===== src/rtl/osm_pkg.sv =====
// Shared types and constants for the online multiplier/accumulator slice sequencer.
// Holds the phase enum, default geometry and the step-counter width helper.
package osm_pkg;

    typedef enum logic [2:0] {
        IDLE,
        CLR,
        INIT,
        RUN,
        FLUSH,
        DONE
    } osm_state_e;

    localparam int N_DEF       = 8;
    localparam int DELTA_DEF   = 3;
    localparam int STALL_CNT_W = 16;

    // Width able to hold every step index plus the precision value itself.
    function automatic int osm_cw(input int n, input int delta);
        return $clog2(n + delta + 1);
    endfunction

endpackage


===== src/rtl/osm_digit_sequencer_step_counter.sv =====
// Step counter for the digit sequencer: counts fired steps and flags the
// phase boundaries (end of online delay, last input digit, last step).
module osm_step_counter
    import osm_pkg::*;
#(
    parameter int N     = N_DEF,
    parameter int DELTA = DELTA_DEF,
    parameter int CW    = osm_cw(N, DELTA)
) (
    input  logic          clk,
    input  logic          rst,
    input  logic          clr,
    input  logic          en,
    input  logic [CW-1:0] n_eff,
    output logic [CW-1:0] count,
    output logic          at_delta_end,
    output logic          at_input_end,
    output logic          at_last
);

    localparam logic [CW-1:0] DELTA_C = CW'(DELTA);
    localparam logic [CW-1:0] ONE_C   = CW'(1);

    logic [CW-1:0] last_idx;

    // NOTE: registered state uses non-blocking assignments so every flop
    // samples pre-edge values regardless of process ordering.
    always_ff @(posedge clk) begin
        if (rst || clr) begin
            count <= '0;
        end else if (en) begin
            count <= count + ONE_C;
        end
    end

    assign last_idx     = n_eff + DELTA_C - ONE_C;
    assign at_delta_end = (count == DELTA_C - ONE_C);
    assign at_input_end = (count == n_eff - ONE_C);
    assign at_last      = (count == last_idx);

endmodule


===== src/rtl/osm_digit_sequencer.sv =====
// Phase controller for one online (MSD-first) multiplier/accumulator slice.
// Optional build macro OSM_STALL_CNT_EN adds a saturating stall_cycles counter.
module osm_digit_sequencer
    import osm_pkg::*;
#(
    parameter int N     = N_DEF,
    parameter int DELTA = DELTA_DEF,
    parameter int CW    = osm_cw(N, DELTA)
) (
    input  logic                   clk,
    input  logic                   rst,
    input  logic                   start,
    input  logic [CW-1:0]          n_digits,
    output logic                   busy,
    input  logic                   in_valid,
    output logic                   in_ready,
    output logic                   out_valid,
    input  logic                   out_ready,
    output logic                   dp_clr,
    output logic                   dp_en,
    output logic                   zero_feed,
    output logic [CW-1:0]          step_idx,
    output logic                   last_out,
`ifdef OSM_STALL_CNT_EN
    output logic [STALL_CNT_W-1:0] stall_cycles,
`endif
    output logic                   done
);

    localparam logic [CW-1:0] N_C     = CW'(N);
    localparam logic [CW-1:0] DELTA_C = CW'(DELTA);

    osm_state_e    state, state_nxt;
    logic [CW-1:0] n_eff;
    logic          cons, prod, step_fire;
    logic          at_delta_end, at_input_end, at_last;
    logic          start_ok, n_digits_ok, cnt_clr;

    always_ff @(posedge clk) begin
        if (rst) begin
            state <= IDLE;
        end else begin
            state <= state_nxt;
        end
    end

    // Out-of-range precisions fall back to full width so an operation still
    // produces at least DELTA+1 digits.
    assign start_ok    = (state == IDLE) && start;
    assign n_digits_ok = (n_digits > DELTA_C) && (n_digits <= N_C);

    always_ff @(posedge clk) begin
        if (rst) begin
            n_eff <= N_C;
        end else if (start_ok) begin
            n_eff <= n_digits_ok ? n_digits : N_C;
        end
    end

    // NOTE: every signal written here gets a default first; a branch that
    // skips one would otherwise infer a latch.
    always_comb begin
        state_nxt = state;
        cons      = (state == INIT) || (state == RUN);
        prod      = (state == RUN) || (state == FLUSH);
        in_ready  = cons && (!prod || out_ready);
        out_valid = prod && (!cons || in_valid);
        step_fire = (cons || prod) && (!cons || in_valid) && (!prod || out_ready);
        dp_en     = step_fire;
        dp_clr    = (state == CLR);
        zero_feed = (state == FLUSH);
        busy      = (state != IDLE);
        done      = (state == DONE);
        last_out  = out_valid && at_last;

        unique case (state)
            IDLE:    if (start) state_nxt = CLR;
            CLR:     state_nxt = INIT;
            INIT:    if (step_fire && at_delta_end) state_nxt = RUN;
            RUN:     if (step_fire && at_input_end) state_nxt = FLUSH;
            FLUSH:   if (step_fire && at_last) state_nxt = DONE;
            DONE:    state_nxt = IDLE;
            default: state_nxt = IDLE;
        endcase
    end

    // Clearing on DONE as well leaves step_idx at 0 while idle.
    assign cnt_clr = (state == CLR) || (state == DONE);

    osm_step_counter #(
        .N     (N),
        .DELTA (DELTA),
        .CW    (CW)
    ) u_step_counter (
        .clk          (clk),
        .rst          (rst),
        .clr          (cnt_clr),
        .en           (step_fire),
        .n_eff        (n_eff),
        .count        (step_idx),
        .at_delta_end (at_delta_end),
        .at_input_end (at_input_end),
        .at_last      (at_last)
    );

`ifdef OSM_STALL_CNT_EN
    logic [STALL_CNT_W-1:0] stall_q;

    always_ff @(posedge clk) begin
        if (rst || start_ok) begin
            stall_q <= '0;
        end else if ((cons || prod) && !step_fire && (stall_q != '1)) begin
            stall_q <= stall_q + STALL_CNT_W'(1);
        end
    end

    assign stall_cycles = stall_q;
`endif

endmodule


===== config.mk =====
export PLATFORM = ihp-sg13g2
export DESIGN_NAME = osm_digit_sequencer
export DESIGN_NICKNAME = d
export VERILOG_FILES = /design/src/rtl/osm_pkg.sv /design/src/rtl/osm_digit_sequencer_step_counter.sv /design/src/rtl/osm_digit_sequencer.sv
export SDC_FILE = /design/constraint.sdc
export NUM_CORES = 1
export LEC_CHECK = 0
export ABC_AREA = 1
export BUFFER_PORTS_ARGS = -buffer_cell sg13g2_buf_2
export CAP_MARGIN = 10
export CORE_AREA = 18 18 81 84
export DETAILED_ROUTE_END_ITERATION = 16
export DIE_AREA = 0 0 99 102
export GPL_TIMING_DRIVEN = 1
export PLACE_DENSITY = 0.66
export SYNTH_ARGS = -nofsm -noshare
export SYNTH_HDL_FRONTEND = slang
export SYNTH_SLANG_ARGS = --single-unit

===== constraint.sdc =====
create_clock -name clk -period 1.2 [get_ports clk]
set_clock_uncertainty 0.2 [all_clocks]
set_input_delay 0.18 -clock clk [delete_from_list [all_inputs] [get_ports clk]]
set_output_delay 0.18 -clock clk [all_outputs]
set_load 0.02 [all_outputs]

===== ihp-sg13g2_excerpts/config.mk =====
# Some lines of ihp-sg13g2/config.mk
# A value set with ?= is a default, which the design's own settings replace.
export DONT_USE_CELLS += \
sg13g2_lgcp_1 \
sg13g2_sighold \
sg13g2_slgcp_1 \
sg13g2_dfrbp_2
export IO_PLACER_V ?= Metal2
export IO_PLACER_H ?= Metal3
export MIN_ROUTING_LAYER    ?= Metal2
export MAX_ROUTING_LAYER    ?= Metal5

===== ihp-sg13g2_excerpts/tech.lef =====
# Some lines of ihp-sg13g2/lef/sg13g2_tech.lef
LAYER Metal1
  TYPE ROUTING ;
  DIRECTION HORIZONTAL ;
  PITCH 0.42 ;
  WIDTH 0.16 ;
END Metal1
LAYER Metal2
  TYPE ROUTING ;
  DIRECTION VERTICAL ;
  PITCH 0.48 ;
  WIDTH 0.20 ;
END Metal2
LAYER Metal3
  TYPE ROUTING ;
  DIRECTION HORIZONTAL ;
  PITCH 0.42 ;
  WIDTH 0.20 ;
END Metal3
LAYER Metal4
  TYPE ROUTING ;
  DIRECTION VERTICAL ;
  PITCH 0.48 ;
  WIDTH 0.20 ;
END Metal4
LAYER Metal5
  TYPE ROUTING ;
  DIRECTION HORIZONTAL ;
  PITCH 0.42 ;
  WIDTH 0.20 ;
END Metal5
# Some lines of ihp-sg13g2/lef/sg13g2_stdcell.lef
SITE CoreSite
  CLASS CORE ;
  SIZE 0.48 BY 3.78 ;
END CoreSite

===== ihp-sg13g2_excerpts/setRC.tcl =====
# Some lines of ihp-sg13g2/setRC.tcl
# Resistance in kohm and capacitance in pF, per um of wire. Final timing uses extracted values instead.
set_layer_rc -layer Metal2 -resistance 2.53519E-03 -capacitance 1.69121E-04
set_layer_rc -layer Metal3 -resistance 1.54329E-03 -capacitance 1.82832E-04
set_layer_rc -layer Metal4 -resistance 6.31424E-04 -capacitance 1.66454E-04
set_layer_rc -layer Metal5 -resistance 6.84051E-04 -capacitance 8.57431E-05
set_wire_rc -signal -resistance 2.07259E-03 -capacitance 1.73072E-04
set_wire_rc -clock -resistance 2.48603E-03 -capacitance 1.44812E-04

===== ihp-sg13g2_excerpts/cells.lib =====
/* An excerpt, not the whole library; the values are those that the flow read. It holds, for a
   selection of cell families, the type with the most total area after synthesis of the first run.
   It also covers part of the worst setup path after synthesis of the first run. Some of that path's
   arcs have their delay table, in full. Other cells, attributes and tables are omitted. */
/* ihp-sg13g2/lib/sg13g2_stdcell_typ_1p20V_25C.lib */
library (sg13g2_stdcell_typ_1p20V_25C) {
  delay_model : table_lookup;
  capacitive_load_unit (1,pf);
  leakage_power_unit : "1pW";
  time_unit : "1ns";
  voltage_unit : "1V";
  input_threshold_pct_fall : 50;
  input_threshold_pct_rise : 50;
  nom_temperature : 25;
  nom_voltage : 1.2;
  output_threshold_pct_fall : 50;
  output_threshold_pct_rise : 50;
  slew_lower_threshold_pct_fall : 20;
  slew_lower_threshold_pct_rise : 20;
  slew_upper_threshold_pct_fall : 80;
  slew_upper_threshold_pct_rise : 80;
  operating_conditions (sg13g2_stdcell_typ_1p20V_25C) {
    process : 1;
    temperature : 25;
    voltage : 1.2;
  }
  lu_table_template (TIMING_DELAY_7x7ds1) {
    variable_1 : input_net_transition;
    variable_2 : total_output_net_capacitance;
  }
  cell (sg13g2_dfrbpq_1) {
    area : 48.9888;
    cell_leakage_power : 510.516;
    pin (Q) {
      direction : "output";
      function : "IQ";
      max_capacitance : 0.3;
    }
    pin (CLK) {
      direction : "input";
      capacitance : 0.00276968;
      rise_capacitance : 0.00296935;
      fall_capacitance : 0.00253673;
    }
    pin (D) {
      direction : "input";
      capacitance : 0.00141962;
      rise_capacitance : 0.00140953;
      fall_capacitance : 0.00142972;
    }
    pin (RESET_B) {
      direction : "input";
      capacitance : 0.00508666;
      rise_capacitance : 0.00509659;
      fall_capacitance : 0.00507838;
    }
    ff (IQ,IQN) {
      clear : "RESET_B'";
      clocked_on : "CLK";
      next_state : "D";
    }
  }
  cell (sg13g2_inv_1) {
    area : 5.4432;
    cell_leakage_power : 63.0032;
    pin (Y) {
      direction : "output";
      function : "!(A)";
      max_capacitance : 0.3;
      timing () {
        related_pin : "A";
        timing_sense : negative_unate;
        timing_type : combinational;
        cell_fall (TIMING_DELAY_7x7ds1) {
          index_1 ("0.0186, 0.0966, 0.174, 0.3294, 0.6408, 1.263, 2.5074");
          index_2 ("0.001, 0.0234, 0.039, 0.0648, 0.108, 0.18, 0.3");
          values ( \
            "0.0198838, 0.0721482, 0.106608, 0.163526, 0.258838, 0.417664, 0.68239", \
            "0.0396842, 0.11785, 0.155482, 0.21366, 0.309006, 0.467732, 0.732414", \
            "0.0504068, 0.151895, 0.196172, 0.259858, 0.357974, 0.517016, 0.781368", \
            "0.0639681, 0.20284, 0.259958, 0.33725, 0.447722, 0.613551, 0.87889", \
            "0.0825663, 0.278092, 0.355484, 0.457674, 0.59548, 0.788178, 1.07181", \
            "0.10692, 0.382434, 0.493138, 0.633677, 0.820791, 1.06594, 1.40599", \
            "0.138582, 0.518518, 0.678865, 0.883179, 1.1421, 1.4823, 1.92415" \
          );
        }
      }
    }
    pin (A) {
      direction : "input";
      capacitance : 0.00286745;
      rise_capacitance : 0.0029192;
      fall_capacitance : 0.00281571;
    }
  }
  cell (sg13g2_nand2_1) {
    area : 7.2576;
    cell_leakage_power : 81.2456;
    pin (Y) {
      direction : "output";
      function : "!(A*B)";
      max_capacitance : 0.3;
    }
    pin (A) {
      direction : "input";
      capacitance : 0.00288593;
      rise_capacitance : 0.00292764;
      fall_capacitance : 0.00284422;
    }
    pin (B) {
      direction : "input";
      capacitance : 0.00297812;
      rise_capacitance : 0.00309603;
      fall_capacitance : 0.0028602;
    }
  }
  cell (sg13g2_nor2_1) {
    area : 7.2576;
    cell_leakage_power : 82.9235;
    pin (Y) {
      direction : "output";
      function : "!(A+B)";
      max_capacitance : 0.3;
    }
    pin (A) {
      direction : "input";
      capacitance : 0.00304068;
      rise_capacitance : 0.00301218;
      fall_capacitance : 0.00306918;
    }
    pin (B) {
      direction : "input";
      capacitance : 0.00291906;
      rise_capacitance : 0.00299277;
      fall_capacitance : 0.00284534;
    }
  }
  cell (sg13g2_nor2b_1) {
    area : 9.072;
    pin (Y) {
      direction : "output";
      function : "!(A+!B_N)";
      max_capacitance : 0.3;
      timing () {
        related_pin : "B_N";
        timing_sense : positive_unate;
        timing_type : combinational;
        cell_rise (TIMING_DELAY_7x7ds1) {
          index_1 ("0.0186, 0.0966, 0.174, 0.3294, 0.6408, 1.263, 2.5074");
          index_2 ("0.001, 0.0234, 0.039, 0.0648, 0.108, 0.18, 0.3");
          values ( \
            "0.0718906, 0.203199, 0.292994, 0.441362, 0.689935, 1.10338, 1.79305", \
            "0.105429, 0.236985, 0.327056, 0.475574, 0.724119, 1.13847, 1.82787", \
            "0.126989, 0.258726, 0.348764, 0.49739, 0.746092, 1.15988, 1.85035", \
            "0.15766, 0.290193, 0.380441, 0.529099, 0.777586, 1.19165, 1.88131", \
            "0.199678, 0.335331, 0.425212, 0.574097, 0.822785, 1.23694, 1.92687", \
            "0.257633, 0.399417, 0.489182, 0.638048, 0.887326, 1.3009, 1.99071", \
            "0.33249, 0.488753, 0.578974, 0.728364, 0.977157, 1.39116, 2.08124" \
          );
        }
      }
    }
    pin (A) {
      direction : "input";
      capacitance : 0.00292348;
      rise_capacitance : 0.00299738;
      fall_capacitance : 0.00284958;
    }
    pin (B_N) {
      direction : "input";
      capacitance : 0.00226593;
      rise_capacitance : 0.00229613;
      fall_capacitance : 0.00223574;
    }
  }
  cell (sg13g2_o21ai_1) {
    area : 9.072;
    pin (Y) {
      direction : "output";
      function : "!((A1+A2)*B1)";
      max_capacitance : 0.3;
      timing () {
        related_pin : "A2";
        timing_sense : negative_unate;
        timing_type : combinational;
        cell_rise (TIMING_DELAY_7x7ds1) {
          index_1 ("0.0186, 0.0966, 0.174, 0.3294, 0.6408, 1.263, 2.5074");
          index_2 ("0.001, 0.0234, 0.039, 0.0648, 0.108, 0.18, 0.3");
          values ( \
            "0.0584838, 0.216364, 0.323736, 0.501108, 0.797254, 1.29094, 2.11355", \
            "0.0878974, 0.251992, 0.359716, 0.537206, 0.834034, 1.32767, 2.1505", \
            "0.108542, 0.286795, 0.394957, 0.572486, 0.869307, 1.3633, 2.186", \
            "0.138326, 0.351492, 0.466028, 0.646014, 0.942668, 1.43697, 2.25916", \
            "0.182284, 0.454787, 0.590403, 0.787454, 1.09313, 1.58775, 2.4096", \
            "0.246029, 0.602823, 0.773941, 1.01491, 1.36082, 1.8818, 2.7062", \
            "0.341258, 0.812032, 1.03885, 1.34698, 1.78162, 2.39048, 3.28783" \
          );
        }
      }
    }
    pin (A1) {
      direction : "input";
      capacitance : 0.00337155;
      rise_capacitance : 0.00346418;
      fall_capacitance : 0.00327892;
    }
    pin (A2) {
      direction : "input";
      capacitance : 0.0033406;
      rise_capacitance : 0.00352754;
      fall_capacitance : 0.00315366;
    }
    pin (B1) {
      direction : "input";
      capacitance : 0.00320963;
      rise_capacitance : 0.00329962;
      fall_capacitance : 0.00311964;
    }
  }
  cell (sg13g2_xnor2_1) {
    area : 14.5152;
    cell_leakage_power : 194.767;
    pin (Y) {
      direction : "output";
      function : "!(A^B)";
      max_capacitance : 0.3;
    }
    pin (A) {
      direction : "input";
      capacitance : 0.00562179;
      rise_capacitance : 0.00565498;
      fall_capacitance : 0.0055886;
    }
    pin (B) {
      direction : "input";
      capacitance : 0.00508831;
      rise_capacitance : 0.00510961;
      fall_capacitance : 0.00506701;
    }
  }
}

The excerpt's cells in the synthesized netlist of the first run:

Instances and area
* dfrbpq_1: count 11, area of all instances 538.9 sq um
* nand2_1: count 23, area of all instances 166.9 sq um
* nor2_1: count 14, area of all instances 101.6 sq um
* xnor2_1: count 6, area of all instances 87.1 sq um
* inv_1: count 15, area of all instances 81.6 sq um
* nor2b_1: count 4, area of all instances 36.3 sq um
* o21ai_1: count 3, area of all instances 27.2 sq um
* other types (15): count 43, area of all instances 431.8 sq um
* all cells: count 119, area of all instances 1471.4 sq um

Worst setup path after synthesis of the first run, arc by arc:

No wires, ideal clock.

* path type: register to output
* clock arrival at the launching flip-flop: 0.0000 ns

Arc by arc
* dfrbpq_1: timing arc CLK->Q, edge in and out rise->rise, input transition 0.0000 ns, output load 0.0298 pF, cell delay 0.2301 ns, output arrival 0.2301 ns
* nand2_2: timing arc B->Y, edge in and out rise->fall, input transition 0.1286 ns, output load 0.0173 pF, cell delay 0.1057 ns, output arrival 0.3358 ns
* o21ai_1: timing arc A2->Y, edge in and out fall->rise, input transition 0.0731 ns, output load 0.0116 pF, cell delay 0.1557 ns, output arrival 0.4915 ns
* inv_1: timing arc A->Y, edge in and out rise->fall, input transition 0.1533 ns, output load 0.0057 pF, cell delay 0.0675 ns, output arrival 0.5591 ns
* nor2_1: timing arc B->Y, edge in and out fall->rise, input transition 0.0478 ns, output load 0.0223 pF, cell delay 0.1744 ns, output arrival 0.7334 ns
* nor2b_1: timing arc B_N->Y, edge in and out rise->rise, input transition 0.1994 ns, output load 0.0200 pF, cell delay 0.2438 ns, output arrival 0.9773 ns

* arrival time: 0.9773 ns
* data required time: 0.8200 ns
* setup slack: -0.1573 ns

==> results of run 1 <==
-- worst paths after layout --
kind,startpoint,to,slack (ps)
worst max register to register,n_eff[1],state[1],-200
worst max-delay path,n_eff[1],last_out,-230
worst min register to register,u_step_counter.count[3],u_step_counter.count[3],230
worst min-delay path,n_digits[2],n_eff[1],80
-- cell type report --
class / count / area (µm²) / area share [%]
multi-input cells: 87 / 893 / 34.3
tie cells: 11 / 79.8 / 3.07
clock buffers: 3 / 27.2 / 1.05
clock inverters: 1 / 5.44 / 0.209
repair buffers: 84 / 891 / 34.3
flip-flops and latches: 11 / 555 / 21.4
inverters: 20 / 149 / 5.72
-- sequential cells by signal, indices dropped and copies added, names as in the netlist --
register	cells
n_eff	4
state	3
u_step_counter.count	4
-- where the power goes --
group | switching (mW) | internal [mW]
clock network | 0.0793 | 0.0526
logic | 0.547 | 0.629
registers | 0.0566 | 0.589
-- cell usage in the layout, fill, tap and decap left out, drive strengths merged --
| master | n |
|---|---|
| inv | 21 |
| xor2 | 1 |
| o21ai | 3 |
| dlygate4sd3 | 3 |
| dfrbpq | 11 |
| nand2b | 2 |
| nand3 | 12 |
| buf | 84 |
| xnor2 | 6 |
| nor2b | 4 |
| nand3b | 1 |
| a21oi | 7 |
| nand2 | 26 |
| a22oi | 2 |
| nor3 | 7 |
| nor2 | 14 |
| tiehi | 11 |
| nor4 | 2 |
-- timing repair --
item                                    in CTS  in global routing
endpoints found under the setup margin      15                 19
pin swaps                                   14                 13
setup buffers                               18                 10
hold endpoints to repair                     3                  0
gates resized for setup                     31                 24
hold buffers                                 3                  0
-- kinds of logic (layout without fill, tap and decap cells) --
kind of cell | count (synthesis) | in the layout | share of synthesized area (%)
AOI/OAI and AO/OA | 12 | 12 | 8.01
and+or+nand+nor | 68 | 68 | 38.7
buffers and inverters | 20 | 108 | 9.25
xor gates and xnor gates | 7 | 7 | 6.91
other | 1 | 11 | 0.493
DFF | 11 | 11 | 36.6
-- worst max-delay path: stages (launching register included) --
cell,delay [ps]
dfrbpq_2,230
xnor2_1,110
nor3_1,120
nand3_1,150
buf_2,110
nor2b_2,60
buf_8,90
-- metal layers --
layer	wire, µm	track usage, %
Metal3	1490	7.36
Metal2	2500	16.0
Metal4	213	0.376
Metal5	0	0
==> reports/metrics.yaml, run 1 <==
run:
  maxCapViolCount: 0
synth:
  syn_area_um2: 1470
  synth_top_area_share_pct: 36.6
  ys_warn_count: 1
  syn_area_per_cell_um2: 12.4
  ys_ff_latch: 11
  synth_cells: 119
  post-synth-top-count-cell: "nand2_1"
  synth_area_leaders: "dfrbpq_1 (37%), nand2_1 (11%), nand3_1 (7.4%)"
  ys_seq_area_share_pct: 36.6
  ys_top_cells_by_count: "nand2_1 (23), inv_1 (15), nor2_1 (14), nand3_1 (12), dfrbpq_1 (11)"
  yosysUniqueCellTypes: 22
  synth_top_area_cell: "dfrbpq_1"
  ys.flop_type: "dfrbpq_1"
cells_and_area:
  fin_cells: 217
  n_antenna_cell: 0
  final_cell_area_um2: 2600
  syn_to_final_growth_pct: 76.7
  fill_cells: 224
  layout-drive-gt1-share_pct: 38.7
  nets: 227
  fin_util_pct: 64.8
route:
  avgRoutedWirePerCell_um: 19.4
  first_iter_violations: 80
  ant_nets: 0
  vias: 1063
  drt_wl_total_um: 4200
  first_pass_iters: 4
  drc_errors: 0
  vias_per_cell: 4.90
placement:
  pre_cts_slack_ps: -136
  hpwlAfterDp_um: 2800
  postPlaceCellArea_um2: 2020
  placed_cells: 186
  finalWeightedCongestion: 0.513
  portBuffers: 20
min_path:
  hold_depth: 5
  min_path_type: "in -> reg"
die:
  core_um2: 4010
  die_y_um: 102
  initial_core_util_pct: 36.7
  dieWidth_um: 99
  n_tap_cell: 0
  io_pins: 21
  num_rows: 17
  fp.dieArea_um2: 10100
sta:
  fin_ws_ps: -231
  timing.final.crit_share_pct: 119
  tns_ps: -2210
  setup_viol: 17
  whs_ps: 84.8
  slew_headroom_pct: 88.9
  drv_fanout: 0
  hold_viol: 0
  slew_violations: 0
  rsz0062_at_grt: "true"
  tightest_slew_ps: 279
  layout_min_cycle_time_ps: 1430
  fmax_ghz: 0.699
clock_network:
  cts_tree: "built"
  path_clk_slew_ps: 70
  cts_buffers: 3
  clk_latency_ps: 170
  root_buffer: "buf_2"
  cts.htree.levels: 1
  cts_num_sinks: 11
  clockBufferDepth: 2
global_route:
  antenna_found_initial: 0
  grt_pass1_vias: 1059
  globalRouteOverflowTotal: 0
  grt.total_usage_pct: 5.69
  grt_max_degree: 7
  grt_pass1_wl_um: 6350
worst_setup_path:
  required_ps: 820
  cp_max_fo: 6
  critPathLaunchType: "register"
  critPathKind: "reg -> out"
  worstRegToRegCells: 9
  worstSetupEndpointType: "primary output"
  crit_arrival_ps: 1050
power:
  p_leak_nw: 106
  power.density_nw_per_um2: 751
  p_total_mw: 1.95
  irDropWorstVdd_mv: 8.61
outcome:
  failed_checks: "setup timing"
  run_status: "finished with violations"
Power figures use the tool's default switching activity.
==> run 2: changes to the inputs <==
CORE_AREA = 20 20 83 86   (was 18 18 81 84)
DIE_AREA = 0 0 103 106   (was 0 0 99 102)
==> reports/metrics.yaml, run 2 (synthesis results as in run 1) <==
sta:
  tightest_slew_ps: 322  # +43.8 ps
  hold_viol: 0  # unchanged
  drv_fanout: 0  # unchanged
  fmax_ghz: 0.703  # +0.61%
  timing.final.crit_share_pct: 119  # -0.72 points
  setup_viol: 13  # -4
  slew_headroom_pct: 87.1  # -1.7 points
  rsz0062_at_grt: "true"
  slew_violations: 0  # unchanged
  whs_ps: 72.5  # -12.3 ps
  fin_ws_ps: -223  # +8.68 ps
  layout_min_cycle_time_ps: 1420  # -8.68 ps
  tns_ps: -1810  # +397 ps
placement:
  postPlaceCellArea_um2: 1980  # -1.9%
  pre_cts_slack_ps: -96.9  # +38.9 ps
  hpwlAfterDp_um: 2700  # -3.4%
  finalWeightedCongestion: 0.493  # -3.9%
  portBuffers: 20  # unchanged
route:
  top_layer_used: "Metal4"
  vias: 1028  # -3.3%
  metal4_length_um: 243  # +14%
  first_pass_iters: 4  # unchanged
  route.metal3.wl_um: 1450  # -3.3%
  first_iter_violations: 102  # +28%
  wl_metal2_um: 2120  # -15%
  ant_nets: 0  # unchanged
  vias_per_cell: 4.90  # about the same
  drt_wl_total_um: 3810  # -9.3%
  avgRoutedWirePerCell_um: 18.2  # -6.3%
  drc_errors: 0  # unchanged
clock_network:
  clockBufferDepth: 2  # unchanged
  root_buffer: "buf_2"
  cts_num_sinks: 11  # unchanged
  cts.htree.levels: 1  # unchanged
  cts_buffers: 3  # unchanged
  clk_latency_ps: 170  # about the same
  cts_tree: "built"
  path_clk_slew_ps: 70  # about the same
worst_setup_path:
  r2r_slack_ps: -190  # about the same
  cp_max_fo: 3  # -3
  required_ps: 820  # about the same
  crit_arrival_ps: 1040  # about the same
  rr_endpoint: "u_step_counter.count[0]"
  critPathKind: "reg -> out"
  cp-startpoint: "state[2]"
  worstRegToRegCells: 11  # +2
  worstSetupEndpointType: "primary output"
  critPathLaunchType: "register"
  r2r_start: "state[2]"
power:
  irDropWorstVdd_mv: 9.31  # +8.1%
  power.density_nw_per_um2: 753  # +0.27%
  p_leak_nw: 97.6  # -8.1%
  p_total_mw: 1.85  # -5.3%
run:
  maxCapViolCount: 0  # unchanged
cells_and_area:
  n_antenna_cell: 0  # unchanged
  final_cell_mix: "buf_1 (43), buf_2 (26), nand2_1 (17), inv_1 (13), nand3_1 (12)"
  final_cell_area_um2: 2460  # -5.5%
  fill_cells: 210  # -6.3%
  largestRegisters: "n_eff x4, u_step_counter.count x4, state x3"
  layout-drive-gt1-share_pct: 36.7  # -2.0 points
  layout_commonest_cell: "buf_1"
  nets: 220  # -3.1%
  syn_to_final_growth_pct: 67.0
outcome:
  run_status: "finished with violations"
  failed_checks: "setup timing"
die:
  die_y_um: 106  # +3.9%
  num_rows: 16  # -1
  fp.dieArea_um2: 10900  # +8.1%
  initial_core_util_pct: 39.0  # +2.3 points
  dieWidth_um: 103  # +4.0%
  core_um2: 3770  # -5.9%
  n_tap_cell: 0  # unchanged
  io_pins: 21  # unchanged
min_path:
  holdCritStartpoint: "n_digits[2]"
  min_path_type: "in -> reg"
  hold_depth: 4  # -1
  holdPathEnd: "n_eff[2]"
global_route:
  grt.total_usage_pct: 5.04  # -0.66 points
  grt_max_degree: 7  # unchanged
  grt_pass1_wl_um: 6110  # -3.9%
  antenna_found_initial: 0  # unchanged
  grt_pass1_vias: 984  # -7.1%
  globalRouteOverflowTotal: 0  # unchanged
[run 2: cell count changes in the layout (fill, tap and decap cells not counted)]
| cell | change |
|---|---|
| nor2b_1 | -1 |
| inv_4 | -1 |
| buf_1 | -2 |
| buf_16 | -2 |
| nand2_2 | -3 |
| inv_2 | +1 |
| nand2_1 | +3 |
| buf_2 | -3 |
| nor2b_2 | +1 |
[run 2: per-layer routing]
metal   vias up  GRT usage, %
Metal5        -             0
Metal4        0             0
Metal3       32          6.45
Metal2      436          15.0
Metal1      560             -
[run 2: timing repair]
item,in CTS,in global routing
endpoints found under the setup margin,13,19
endpoints found under the hold margin,3,0
setup buffers,22,5
pin swaps,9,10
resized for setup,22,22
hold buffers,3,0
[run 2: final cells by class]
cell class | instances | area (µm²) | area share [%]
Sequential cell | 11 | 555 | 22.6
Clock inverter | 1 | 5.44 | 0.222
Inverter | 20 | 145 | 5.91
Multi-Input combinational cell | 87 | 885 | 36.0
Tie cell | 11 | 79.8 | 3.25
Timing Repair Buffer | 77 | 758 | 30.9
Clock buffer | 3 | 27.2 | 1.11
[run 2: worst max path at each step]
stage | cells after the start | to | slack, ps
finish | 7 | last_out | -220
global route | 7 | last_out | -310
CTS | 6 | last_out | -150
detailed placement | 9 | state[0] | -100
global placement | 8 | state[2] | -30
floorplan | 6 | last_out | -7
[run 2: metrics by stage]
stage | util, % | cells
floorplan | - | 129
global placement | 52.5 | 181
detailed placement | 52.5 | 181
CTS | 61.3 | 207
global route | 65.1 | 210
finish | 65.1 | 210
[run 2: power by group]
group | total [mW] | switching (mW) | internal, mW
clock network | 0.138 | 0.0852 | 0.0528
logic | 1.08 | 0.520 | 0.556
registers | 0.637 | 0.0487 | 0.588
total | 1.85 | 0.653 | 1.20
[run 2: worst max-delay path, cell delays in order (launching register included)]
cell	delay, ps
dfrbpq_2	220
inv_4	30
nand2_2	50
o21ai_1	160
inv_1	100
nor2_2	90
nor2b_2	130
buf_8	90
==> run 3: changes to the inputs <==
REMOVE_ABC_BUFFERS = 1   (was not set)
==> reports/metrics.yaml, run 3 (synthesis results as in run 1) <==
clock_network:
  clk_latency_ps: 170  # about the same
  cts_num_sinks: 11  # unchanged
  cts_buffers: 3  # unchanged
  clockBufferDepth: 2  # unchanged
  cts_tree: "built"
  path_clk_slew_ps: 70  # about the same
  cts.htree.levels: 1  # unchanged
  root_buffer: "buf_2"
placement:
  portBuffers: 20  # unchanged
  finalWeightedCongestion: 0.494  # about the same
  hpwlAfterDp_um: 2900  # +7.3%
  placed_cells: 186  # +2.8%
  postPlaceCellArea_um2: 2000  # +0.92%
die:
  num_rows: 16  # unchanged
  die_y_um: 106  # unchanged
  core_um2: 3770  # unchanged
  io_pins: 21  # unchanged
  dieWidth_um: 103  # unchanged
  initial_core_util_pct: 39.0  # unchanged
  n_tap_cell: 0  # unchanged
  fp.dieArea_um2: 10900  # unchanged
min_path:
  min_path_type: "in -> reg"
global_route:
  globalRouteOverflowTotal: 0  # unchanged
  grt.total_usage_pct: 5.13  # +0.096 points
  grt_max_degree: 7  # unchanged
  grt_pass1_wl_um: 6240  # +2.2%
  grt_pass1_vias: 1034  # +5.1%
  antenna_found_initial: 0  # unchanged
worst_setup_path:
  crit_arrival_ps: 1340  # +300 ps
  required_ps: 1070  # +250 ps
  cp_max_fo: 6  # +3
  worstSetupEndpointType: "register"
  critPathLaunchType: "register"
  critPathKind: "reg -> reg"
route:
  wl_metal2_um: 2370  # +12%
  first_iter_violations: 86  # -16%
  avgRoutedWirePerCell_um: 20.2  # +11%
  vias: 1054  # +2.5%
  vias_per_cell: 5.14  # +5.0%
  ant_nets: 0  # unchanged
  drt_wl_total_um: 4150  # +8.8%
  route.metal3.wl_um: 1540  # +6.6%
  metal4_length_um: 234  # -3.7%
  drc_errors: 0  # unchanged
  first_pass_iters: 4  # unchanged
sta:
  slew_violations: 0  # unchanged
  fin_ws_ps: -270  # -47.8 ps
  hold_viol: 0  # unchanged
  tightest_slew_ps: 319  # -3.93 ps
  setup_viol: 11  # -2
  whs_ps: 46.6  # -25.8 ps
  rsz0062_at_grt: "true"
  layout_min_cycle_time_ps: 1470  # +47.8 ps
  fmax_ghz: 0.680  # -3.2%
  slew_headroom_pct: 87.3  # +0.16 points
  timing.final.crit_share_pct: 123  # +4.0 points
  drv_fanout: 0  # unchanged
power:
  irDropWorstVdd_mv: 8.23  # -12%
  p_leak_nw: 103  # +5.7%
  p_total_mw: 1.84  # -0.50%
  power.density_nw_per_um2: 760  # +0.92%
cells_and_area:
  largestRegisters: "n_eff x4, u_step_counter.count x4, state x3"
  n_antenna_cell: 0  # unchanged
  final_cell_area_um2: 2420  # -1.4%
  layout-drive-gt1-share_pct: 37.1  # +0.41 points
  nets: 215  # -2.3%
  final_cell_mix: "buf_2 (33), buf_1 (31), nand2_1 (20), inv_1 (14), nand3_1 (12)"
  layout_commonest_cell: "buf_2"
  fin_cells: 205  # -2.4%
  fin_util_pct: 64.2  # -0.91 points
  syn_to_final_growth_pct: 64.6
outcome:
  failed_checks: "setup timing"
  run_status: "finished with violations"
run:
  maxCapViolCount: 0  # unchanged
## run 3: changes by cell type in the layout (fill, tap and decap cells not counted), sizes merged
cell	before	now
buf	77	72
## run 3: final cells by class
type / instances / area [µm²]
clock buffers: 3 / 27.2
clock inverters: 1 / 5.44
fillers: 199 / 1350
inverters: 20 / 151
multi-input cells: 87 / 875
flip-flops and latches: 11 / 550
tie cells: 11 / 79.8
repair buffers: 72 / 735
## run 3: what timing repair did
action	CTS	global route
endpoints found under the hold margin	3	0
gates resized for setup	26	27
pin swaps	6	5
setup endpoints to repair	17	18
hold buffers	3	0
setup buffers	14	5
## run 3: power breakdown
group          switching (mW)  internal, mW
Sequential             0.0471         0.585
Clock                  0.0860        0.0528
Combinational           0.523         0.547
## run 3: routing by layer
layer / GRT usage [%] / share of wire, % / vias to the layer above
Metal1: - / - / 552
Metal2: 14.7 / 57 / 466
Metal3: 6.81 / 37 / 36
Metal4: 0.322 / 5.6 / 0
Metal5: 0 / 0 / -
## run 3: worst paths after layout
path,start,to,slack (ps),cells past startpoint
hold reg to reg,n_eff[0],n_eff[0],220,3
hold / removal,rst,n_eff[3],50,3
setup reg to reg,n_eff[1],state[0],-270,12
setup / recovery,n_eff[1],state[0],-270,12
## run 3: stage by stage
stage	setup slack [ps]	setup TNS [ps]
floorplan	-157	-343
global placement	-66.8	-428
detailed placement	-117	-870
CTS	-188	-1090
global route	-362	-3080
finish	-270	-1770
## run 3: worst max-delay path, cell delays in order, from the launching register on
cell and delay [ps]:
dfrbpq_2 240, nand2_2 90, nand2_1 70, nand2_1 60, nand2_1 40, nand3_1 120, buf_1 110, buf_2 80
a21oi_2 110, buf_1 90, nand3_1 70, nand2_1 50, nor2b_1 30
